===== src/rtl/mpsoc_sysid_ctrl.sv =====
// System-identification and boot-control Avalon-MM slave: ID/timestamp/config words,
// 64-bit uptime with coherent high-word shadow, test-and-set lock, scratch words, CPU release lines.
module mpsoc_sysid_ctrl #(
  parameter logic [31:0] SYSTEM_ID   = 32'h0000_0000,
  parameter logic [31:0] TIMESTAMP   = 32'h0000_0000,
  parameter int          NUM_CPUS    = 4,
  parameter int          NUM_SCRATCH = 4,
  parameter logic [15:0] RELEASE_RST = 16'h0001
) (
  input  logic                clock,
  input  logic                reset_n,
  input  logic [3:0]          address,
  input  logic                read,
  input  logic                write,
  input  logic [31:0]         writedata,
  input  logic [3:0]          byteenable,
  output logic [31:0]         readdata,
  output logic                readdatavalid,
  output logic [NUM_CPUS-1:0] cpu_release
);

  localparam logic [31:0] CONFIG_WORD = {16'h0002, 8'(NUM_SCRATCH), 8'(NUM_CPUS)};

  generate
    if (NUM_CPUS < 1 || NUM_CPUS > 16) begin : g_bad_cpus
      $error("NUM_CPUS must be in 1..16");
    end
    if (NUM_SCRATCH < 0 || NUM_SCRATCH > 8) begin : g_bad_scratch
      $error("NUM_SCRATCH must be in 0..8");
    end
  endgenerate

  logic [63:0]         uptime;
  logic [31:0]         shadow;
  logic                lock;
  logic [31:0]         scratch [8];
  logic [NUM_CPUS-1:0] release_q;

  logic        do_read;
  logic        do_write;
  logic        scratch_hit;
  logic [31:0] rd_mux;
  logic [31:0] release_merged;
  logic [31:0] scratch_merged;

  function automatic logic [31:0] merge_bytes(input logic [31:0] old_v,
                                              input logic [31:0] new_v,
                                              input logic [3:0]  be);
    logic [31:0] res;
    res = old_v;
    for (int b = 0; b < 4; b++) begin
      if (be[b]) res[b*8 +: 8] = new_v[b*8 +: 8];
    end
    return res;
  endfunction

  // A simultaneous read is dropped entirely so it has no lock/shadow side effects.
  assign do_write       = write;
  assign do_read        = read & ~write;
  assign scratch_hit    = address[3] && ({29'd0, address[2:0]} < 32'(NUM_SCRATCH));
  assign release_merged = merge_bytes(32'(release_q), writedata, byteenable);
  assign scratch_merged = merge_bytes(scratch[address[2:0]], writedata, byteenable);
  assign cpu_release    = release_q;

  always_comb begin
    rd_mux = 32'd0;
    case (address)
      4'd0: rd_mux = SYSTEM_ID;
      4'd1: rd_mux = TIMESTAMP;
      4'd2: rd_mux = CONFIG_WORD;
      4'd3: rd_mux = uptime[31:0];
      4'd4: rd_mux = shadow;
      4'd5: rd_mux = 32'(release_q);
      4'd6: rd_mux = {31'd0, lock};
      default: begin
        if (scratch_hit) rd_mux = scratch[address[2:0]];
      end
    endcase
  end

  always_ff @(posedge clock or negedge reset_n) begin
    if (!reset_n) begin
      uptime <= 64'd0;
    end else begin
      uptime <= uptime + 64'd1;
    end
  end

  // Shadow is loaded on the same edge the low word is sampled, keeping LO/HI coherent.
  always_ff @(posedge clock or negedge reset_n) begin
    if (!reset_n) begin
      shadow <= 32'd0;
      lock   <= 1'b0;
    end else if (do_write) begin
      if (address == 4'd6 && byteenable[0]) lock <= writedata[0];
    end else if (do_read) begin
      if (address == 4'd3) shadow <= uptime[63:32];
      if (address == 4'd6) lock   <= 1'b1;
    end
  end

  always_ff @(posedge clock or negedge reset_n) begin
    if (!reset_n) begin
      release_q <= RELEASE_RST[NUM_CPUS-1:0];
      for (int i = 0; i < 8; i++) scratch[i] <= 32'd0;
    end else if (do_write) begin
      if (address == 4'd5) release_q <= release_merged[NUM_CPUS-1:0];
      if (scratch_hit) scratch[address[2:0]] <= scratch_merged;
    end
  end

  always_ff @(posedge clock or negedge reset_n) begin
    if (!reset_n) begin
      readdata      <= 32'd0;
      readdatavalid <= 1'b0;
    end else begin
      readdata      <= do_read ? rd_mux : 32'd0;
      readdatavalid <= do_read;
    end
  end

endmodule


===== config.mk =====
export PLATFORM = asap7
export DESIGN_NAME = mpsoc_sysid_ctrl
export DESIGN_NICKNAME = d
export VERILOG_FILES = /design/src/rtl/mpsoc_sysid_ctrl.sv
export SDC_FILE = /design/constraint.sdc
export NUM_CORES = 1
export LEC_CHECK = 0
export BUFFER_PORTS_ARGS = -buffer_cell BUFx2_ASAP7_75t_R
export CAP_MARGIN = 20
export CORE_MARGIN = 0.5
export CORE_UTILIZATION = 45
export CORNER = TC
export DETAILED_ROUTE_END_ITERATION = 16
export GPL_TIMING_DRIVEN = 0
export PLACE_DENSITY = 0.67
export SYNTH_ARGS = -nofsm -noshare
export SYNTH_HDL_FRONTEND = slang
export SYNTH_SLANG_ARGS = --single-unit

===== constraint.sdc =====
# times in ps, capacitances in fF
create_clock -name clock -period 360 [get_ports clock]
set_clock_uncertainty 5 [all_clocks]
set_input_delay 36 -clock clock [delete_from_list [all_inputs] [get_ports clock]]
set_output_delay 36 -clock clock [all_outputs]
set_load 10 [all_outputs]

==> flow_summary.toml, run 1 <==
[status]
violations = "negative setup slack"
status = "finished with violations"

[synthesis]
synth_common_cells = "DFFASRHQNx1, OA21x2, NAND2x1"
yosys_warnings = 1
yosys.area.top_type = "DFFASRHQNx1"
ys_ff_latch = 262
synthMostInstantiatedCell = "DFFASRHQNx1"
synth_area_sq_um = 193
synth-seq-area-share_pct = 51.3
yosys.area.top_type_share_pct = 51.3
synthArstFlopShare_pct = 100
syn_inst = 1283
synthFlopType = "DFFASRHQNx1"
synth_area_per_cell_sq_um = 0.151
synth_area_leaders = "DFFASRHQNx1, OA21x2, NAND2x1, AO21x1, NOR2x1"
ys_types = 26

[floorplan]
ios = 81
dieArea_sq_um = 472
rows = 76
initial_core_util_pct = 45.6
die_x_microns = 21.7
coreArea_sq_um = 424
die_y_microns = 21.7

[sta]
finalHoldViolations = 0
maxSlewViolCount = 0
worst_pin_slew_ps = 143
fmax_mhz = 2710
finalCriticalPeriod_ps = 369
setup_viol = 3
fin_ws_ps = -8.69
fin_crit_sh_pct = 102
rsz0062_at_grt = "yes"
slew_headroom_pct = 55.3

[critical_path]
reg2regPathDepth = 7
timing.rr.end = "uptime[62]"
path_cells = "OR4x1 -> OR4x1 -> OR4x1 -> OR3x1 -> BUFx6f -> OR3x1 -> XOR2x2"
cp_data_required_time_ps = 430
critPathLaunchType = "flip-flop"
cp_slowest_stage_delay_ps = 63
r2r_start = "uptime[2]"
cp_max_fo = 8
crit_arrival_ps = 439
crit_slowest_cell = "DFFASRHQNx1"
end_kind = "flip-flop"
cp_common_cell = "OR4x1"
crit_type = "reg -> reg"
r2r_slack_ps = -9

[layout]
seqCellArea_sq_um = 99.3
diodes = 0
fillers = 2244
syn_to_final_growth_pct = 21.1
fin_nets = 1813
multi_input_area_sq_um = 82.3
drive_gt1_share_pct = 34.6
utilization_pct = 55.2

[worst_hold_path]
min_path_type = "in -> reg"
holdPathEnd = "scratch[200]"
whs_path_depth = 4
worstHoldStart = "writedata[8]"

[clock_network]
cts_tree = "done"
cts_root_buf = "BUFx4"
htree_levels = 2
clk_pin_slew_worst_paths_ps = 15
clock-sinks = 262
clk_path_buf_depth = 3
clk_latency_ps = 97
cts_inserted_buffers = 34

[routing]
drtIter0Drc = 317
routed_wl_microns = 4690
via_count = 14100
wl_per_cell_microns = 2.41
firstDrtPassIters = 4
vias_per_cell = 7.28
drc_errors = 0
drtAntennaViolNets = 0

[place]
dpl.hpwl_microns = 3280
dp_slack_ps = -56.8
io_buffers = 78
gp_congestion = 0.572

[pwr]
leakagePower_nw = 165
peakVddDrop_v = 0.00420
powerDensity_mw_per_mm2 = 9560

[global_routing]
grt_max_degree = 95
grt_pass1_vias = 12800
grt_util_all_layers_pct = 11.9
grt_pass1_wl_microns = 7070
grt-ovfl-total = 0

[flow_run]
cap_violations = 0
## layer usage
layer  vias up  GRT usage (%)  wire length [microns]
M7           -              0                      0
M6           0              0                      0
M5           0           2.30                    108
M4         135           2.49                    478
M3         935           26.0                   2480
M2        8015           27.2                   1620
M1        5055              -                      -
## sequential cells by signal (all words and copies together), names as in the netlist
| register | count |
|---|---|
| cpu_release | 4 |
| scratch | 128 |
| uptime | 64 |
| shadow | 32 |
| readdatavalid | 1 |
| lock | 1 |
| readdata | 32 |
## area by class of cell
cell class | count | area share, %
timing repair buffer | 189 | 6.82
inverter | 138 | 2.58
clock buffer | 54 | 3.49
tap | 152 | 1.89
sequential | 262 | 42.4
tie | 262 | 4.89
clock inverter | 3 | 0.212
buffer | 80 | 2.58
multi-input combinational | 802 | 35.1
## cells by family (layout without fill, tap and decap cells)
kind of cell	after synthesis	count (layout)	share of synthesized area, %
AO/OA/AOI/OAI	402	402	22.8
XOR/XNOR	29	29	2.40
buffers and inverters	218	464	6.14
flip-flops	262	262	51.3
other	1	262	0.0226
AND/OR/NAND/NOR	371	371	17.3
## critical path, delay by kind of cell (launching register included)
| kind | cells | cell delay (ps) |
|---|---|---|
| xor gates and xnor gates | 1 | 35 |
| buffers and inverters | 1 | 27 |
| DFF | 1 | 63 |
| and+or+nand+nor | 5 | 214 |
## stage by stage
step | power (W) | TNS [ps] | hold WS, ps | area [sq um] | cells
after floorplan | 0.00140 | -21.4 | 4.33 | 205 | 1544
after global placement | 0.00149 | -43057 | 53.1 | 215 | 1774
after detailed placement | 0.00149 | -661 | 53.6 | 216 | 1777
after CTS | 0.00224 | -65.1 | 0.448 | 231 | 1907
after global routing | 0.00231 | -44.8 | 0.0456 | 234 | 1942
final | 0.00224 | -21.3 | 5.36 | 234 | 1942
## cell usage in the layout, fill, tap and decap left out, drive strengths merged, types with 34 or more instances in the layout
cell,synthesis,layout
BUF,80,323
DFFASRHQN,262,262
TIEHI,1,262
OA21,146,146
NAND2,145,145
INV,138,140
AO21,98,98
NOR2,74,74
AND2,53,53
OR3,49,49
AOI21,42,42
AO22,34,34
## how the worst max path moves through the flow
stage / startpoint / end / slack [ps] / depth (start not counted)
5_1_grt: uptime[6] / uptime[62] / -14 / 7
2_1_floorplan: uptime[0] / uptime[40] / -20 / 7
6_report: uptime[2] / uptime[62] / -9 / 7
3_3_place_gp: reset_n / cpu_release[0] / -353 / 1
3_5_place_dp: uptime[0] / uptime[40] / -57 / 7
4_1_cts: uptime[3] / uptime[40] / -15 / 7
## report_power, final
group / switching (W) / internal, W
clock: 0.000314 / 0.000426
sequential: 0.0000977 / 0.000865
combinational: 0.000258 / 0.000278
## repair_timing
item / in CTS / in global routing
setup endpoints to repair: 34 / 24
setup buffers: 21 / 21
pin swaps: 17 / 9
hold buffers: 52 / 14
hold endpoints to repair: 223 / 31
Power figures use the tool's default switching activity.
==> run 2: changes to the inputs <==
--- a/config.mk
+++ b/config.mk
@@ -12,7 +12,7 @@
 export CORNER = TC
 export DETAILED_ROUTE_END_ITERATION = 16
 export GPL_TIMING_DRIVEN = 0
-export PLACE_DENSITY = 0.67
+export PLACE_DENSITY = 0.64
 export SYNTH_ARGS = -nofsm -noshare
 export SYNTH_HDL_FRONTEND = slang
 export SYNTH_SLANG_ARGS = --single-unit
==> flow_summary.toml, run 2 (same netlist as run 1, synthesis figures left out) <==
[status]
status = "finished with violations"
violations = "negative setup slack"

[floorplan]
dieArea_sq_um = 472
coreArea_sq_um = 424
die_x_microns = 21.7
ios = 81
rows = 76
die_y_microns = 21.7
initial_core_util_pct = 45.6

[sta]
tns_ps = -8.70
worst_pin_slew_ps = 208
fmax_mhz = 2750
fin_crit_sh_pct = 101
slew_headroom_pct = 35.1
holdWs_ps = 5.57
finalHoldViolations = 0
finalCriticalPeriod_ps = 364
rsz0062_at_grt = "yes"
maxSlewViolCount = 0
setup_viol = 3
fin_ws_ps = -3.84

[critical_path]
r2r_slack_ps = -4
r2r_start = "uptime[3]"
critPathLaunchType = "flip-flop"
cp_max_fo = 2
cp_data_required_time_ps = 432
crit_type = "reg -> reg"
end_kind = "flip-flop"
crit_arrival_ps = 436
timing.rr.end = "uptime[40]"
reg2regPathDepth = 7

[layout]
largest-register = "scratch"
final_cells = 1950
largest_reg_flops = 128
syn_to_final_growth_pct = 21.3
final_area_sq_um = 235
fin_nets = 1821
utilization_pct = 55.3
top_regs = "scratch: 128 flops, uptime: 64 flops"
drive_gt1_share_pct = 34.9
layout_common_cells = "DFFASRHQNx1, TIEHIx1, BUFx2"
diodes = 0

[clock_network]
cts_inserted_buffers = 34
clk_pin_slew_worst_paths_ps = 15
clk_latency_ps = 99
cts_root_buf = "BUFx4"
clock-sinks = 262
clk_path_buf_depth = 3
cts_tree = "done"
htree_levels = 2

[pwr]
powerDensity_mw_per_mm2 = 9720
leakagePower_nw = 165
peakVddDrop_v = 0.00416
clockPowerShare_pct = 34.0
switching_share_pct = 29.5
pwr-share-seq_pct = 42.3
p_comb_share_pct = 23.7
p_int_w = 0.00161
p_sw_w = 0.000672

[place]
io_buffers = 78
gp_congestion = 0.573
placed_area_sq_um = 216
dpl.hpwl_microns = 3390
placedCellCount = 1777

[worst_hold_path]
whs_path_depth = 4
worstHoldStart = "writedata[11]"
holdPathEnd = "scratch[171]"
min_path_type = "in -> reg"

[routing]
via_count = 14300
drtIter0Drc = 390
drtAntennaViolNets = 0
vias_per_cell = 7.35
firstDrtPassIters = 5
routed_wl_microns = 4900
wl_per_cell_microns = 2.51
drc_errors = 0

[global_routing]
grt_util_all_layers_pct = 12.4
grt_max_degree = 89
grt-ovfl-total = 0
grt_pass1_wl_microns = 7350
grt_pass1_vias = 13000

[flow_run]
cap_violations = 0
## run 2: cell types whose count changed in the layout (fill, tap and decap cells not counted), moves of 2 or more
cell	change
BUFx3	-2
BUFx2	+13
BUFx10	+3
INVx3	-2
BUFx6f	-2
## run 2: metal layers
layer,part of all wire (%),vias to the layer above,wire [microns],track usage (%)
M3,53,889,2600,27.0
M6,0.020,0,1,0
M5,2.3,2,111,2.17
M7,0,-,0,0
M1,-,5070,-,-
M2,35,8227,1730,28.1
M4,9.5,135,463,3.33
## run 2: critical path: stages (launching register included)
cell	delay [ps]
DFFASRHQNx1	63
OR4x1	48
OR4x1	46
OR4x1	44
BUFx6f	23
OR4x1	42
OR3x1	34
XOR2x2	35
## run 2: repair_timing
item                                   4_1_cts  5_1_grt
setup buffers                               31        5
pin swaps                                   12        2
hold buffers                                60       19
endpoints found under the hold margin      307       57
gates resized for setup                      6        3
setup endpoints to repair                   34       15
cloned                                       1        0
## run 2: worst max path at each step
stage                     startpoint        endpoint  slack (ps)  cells after the start
after floorplan            uptime[0]      uptime[40]         -20                      7
after global placement       reset_n  cpu_release[0]        -380                      1
after detailed placement   uptime[0]      uptime[40]         -56                      7
after CTS                 uptime[17]      uptime[40]          -7                      7
after global routing      uptime[17]      uptime[40]         -11                      7
final                      uptime[3]      uptime[40]          -4                      7
## run 2: area by class of cell
type,count,area [sq um]
inverter,138,6.04
sequential,262,99.3
multi-input combinational,802,82.3
fill,2303,190
timing repair buffer,197,16.1
clock buffer,57,8.88
tie,262,11.5
buffer,80,6.05
tap,152,4.43
## run 2: stage by stage
step	total power, W	worst slack [ps]
after floorplan	0.00140	-20.1
after global placement	0.00149	-380
after detailed placement	0.00150	-56.5
after CTS	0.00228	-7.06
after global routing	0.00234	-11.2
final	0.00228	-3.84
## run 2: power groups by stage
stage	Sequential [W]	Clock, W	Combinational, W
after floorplan	0.000963	0	0.000433
after global placement	0.000981	0	0.000509
after detailed placement	0.000977	0	0.000519
after CTS	0.000963	0.000780	0.000534
after global routing	0.000970	0.000810	0.000565
final	0.000963	0.000775	0.000541
==> run 3: changes to the inputs <==
--- a/config.mk
+++ b/config.mk
@@ -5,14 +5,17 @@
 export SDC_FILE = /design/constraint.sdc
 export NUM_CORES = 1
 export LEC_CHECK = 0
+export ABC_AREA = 1
 export BUFFER_PORTS_ARGS = -buffer_cell BUFx2_ASAP7_75t_R
 export CAP_MARGIN = 20
+export CELL_PAD_IN_SITES_DETAIL_PLACEMENT = 1
+export CELL_PAD_IN_SITES_GLOBAL_PLACEMENT = 1
 export CORE_MARGIN = 0.5
 export CORE_UTILIZATION = 45
 export CORNER = TC
 export DETAILED_ROUTE_END_ITERATION = 16
 export GPL_TIMING_DRIVEN = 0
-export PLACE_DENSITY = 0.64
+export PLACE_DENSITY = 0.75
 export SYNTH_ARGS = -nofsm -noshare
 export SYNTH_HDL_FRONTEND = slang
 export SYNTH_SLANG_ARGS = --single-unit
==> flow_summary.toml, run 3 <==
[status]
status = "finished clean"

[floorplan]
die_y_microns = 23.2
ios = 81
die_x_microns = 23.2
initial_core_util_pct = 45.4
coreArea_sq_um = 490
dieArea_sq_um = 539
rows = 82

[routing]
dr_wl_m3_microns = 2830
firstDrtPassIters = 4
drtAntennaViolNets = 0
drt-m2-wl_microns = 2280
drtIter0Drc = 273
wl_per_cell_microns = 2.58
drc_errors = 0
via_count = 15400
vias_per_cell = 7.08
m4_length_microns = 422
routed_wl_microns = 5600

[pwr]
p_int_w = 0.00141
powerDensity_mw_per_mm2 = 8480
pwr-share-seq_pct = 41.3
clockPowerShare_pct = 30.7
p_comb_share_pct = 28.0
peakVddDrop_v = 0.00311
switching_share_pct = 35.5
finalPower_w = 0.00219
leakagePower_nw = 167
p_sw_w = 0.000778

[synthesis]
ys_types = 33
syn_inst = 1556
synthMostInstantiatedCell = "NOR2x1"
synth_area_sq_um = 222
yosys_warnings = 1
yosys.area.top_type_share_pct = 44.7
synth_area_per_cell_sq_um = 0.143
synthArstFlopShare_pct = 100
synthFlopType = "DFFASRHQNx1"
synth-seq-area-share_pct = 44.7
ys_ff_latch = 262
synth_area_leaders = "DFFASRHQNx1, NOR2x1, AOI21x1, NAND2x1, AOI22x1"
yosys.area.top_type = "DFFASRHQNx1"
synth_common_cells = "NOR2x1, DFFASRHQNx1, INVx1"

[global_routing]
grt_max_degree = 85
grt-ovfl-total = 0
grt_util_all_layers_pct = 12.6
grt_pass1_vias = 14400
grt_pass1_wl_microns = 8340

[layout]
syn_to_final_growth_pct = 16.0
top_regs = "scratch: 128 flops, uptime: 64 flops"
diodes = 0
largest-register = "scratch"
largest_reg_flops = 128
layout_common_cells = "NOR2x1, DFFASRHQNx1, TIEHIx1"
fin_nets = 2039
mostFrequentLayoutCell = "NOR2x1"
drive_gt1_share_pct = 19.0

[place]
gp_congestion = 0.584
io_buffers = 75
dpl.hpwl_microns = 4150
dp_slack_ps = 54.6

[critical_path]
path_cells = "NOR2x2 -> NAND2x2 -> NOR2x1 -> NAND2x1 -> NOR2x1 -> INVx1 -> OAI21x1 -> NAND2x1"
cp_slowest_stage_delay_ps = 84
crit_slowest_cell = "DFFASRHQNx1"
r2r_start = "uptime[0]"
startpoint = "uptime[0]"
cp_data_required_time_ps = 423
crit_arrival_ps = 368
critPathLaunchType = "flip-flop"
cpLargestDelayFamily = "simple AND/OR/NAND/NOR gates"
end_kind = "flip-flop"
crit_type = "reg -> reg"
cp_max_fo = 6
path_buf_inv = 1

[clock_network]
htree_levels = 1
cts_setup_buffers = 0
cts_tree = "done"
clk_path_buf_depth = 3
cts_root_buf = "BUFx8"
post_cts_resized = 0
clock-sinks = 262
cts_inserted_buffers = 17
ctsHoldBuffers = 77
clk_pin_slew_worst_paths_ps = 17
clk_latency_ps = 90

[sta]
setup_viol = 0
worst_pin_slew_ps = 204
fmax_mhz = 3270
fin_ws_ps = 54.1
rsz0062_at_grt = "no"
slew_headroom_pct = 36.1
fin_crit_sh_pct = 85.0
finalCriticalPeriod_ps = 306
finalHoldViolations = 0
maxSlewViolCount = 0

[worst_hold_path]
worstHoldStart = "byteenable[2]"
min_path_type = "in -> reg"

[flow_run]
cap_violations = 0
## run 3: changes by cell type after synthesis, sizes merged, moves of 40 or more
cell   previous run  this run
AOI22             1       102
OA21            146         1
OR3              49         2
NAND2           145       185
INV             138       250
AOI21            42       182
NOR2             74       344
AO21             98        36
## run 3: worst paths after layout
path | end | slack (ps) | cells after the start
worst max-delay path | uptime[53] | 54 | 8
worst min-delay path | scratch[213] | 2 | 3
worst max register to register | uptime[53] | 54 | 8
worst min register to register | shadow[12] | 54 | 1
max in group asynchronous | readdata[26] | 213 | 6
min in group asynchronous | uptime[9] | 13 | 5
## run 3: worst register-to-register path: stages (launching register included)
cell and delay [ps]:
DFFASRHQNx1 84, NOR2x2 29, NAND2x2 28, NOR2x1 17, NAND2x1 32, NOR2x1 41, INVx1 23, OAI21x1 13
NAND2x1 14
## run 3: kinds of logic (layout without fill, tap and decap cells)
kind of cell | count (synthesis) | after routing | share of synthesized area (%)
flops | 262 | 262 | 44.7
compound gates | 357 | 357 | 20.0
buf+inv | 314 | 502 | 8.23
other cells | 1 | 262 | 0.0197
simple gates | 587 | 587 | 24.5
xor+xnor | 35 | 35 | 2.54
## run 3: cell type report
cell class / instances / area (sq um)
buffer: 64 / 7.29
timing repair buffer: 159 / 12.8
multi-input combinational: 979 / 105
tap: 164 / 4.78
inverter: 250 / 11.0
clock inverter: 6 / 0.802
clock buffer: 23 / 5.82
tie: 262 / 11.5
sequential: 262 / 99.3
fill: 3397 / 232
## run 3: per-stage QoR
stage | util (%) | instance area, sq um | hold slack, ps | std cells | TNS, ps
final | 52.6 | 258 | 2.35 | 2169 | 0
after floorplan | - | 234 | 4.33 | 1817 | 0
after CTS | 52.6 | 258 | 0.0924 | 2165 | 0
after global placement | 49.8 | 244 | 51.4 | 2056 | -45112
after detailed placement | 50.1 | 245 | 39.7 | 2059 | 0
after global routing | 52.6 | 258 | 0.594 | 2169 | 0
## run 3: power by group through the flow
stage / Clock, W / Combinational (W) / Sequential (W)
final: 0.000671 / 0.000613 / 0.000905
after detailed placement: 0 / 0.000593 / 0.000921
after floorplan: 0 / 0.000498 / 0.000913
after CTS: 0.000677 / 0.000612 / 0.000906
after global placement: 0 / 0.000578 / 0.000924
after global routing: 0.000702 / 0.000645 / 0.000911
## run 3: layer usage
| metal | up-vias | track usage (%) | share of wire (%) |
|---|---|---|---|
| M3 | 782 | 26.4 | 51 |
| M4 | 58 | 1.79 | 7.5 |
| M6 | 0 | 0 | 0 |
| M7 | - | 0.0314 | 0 |
| M5 | 0 | 1.45 | 1.2 |
| M2 | 9023 | 31.7 | 41 |
| M1 | 5491 | - | - |
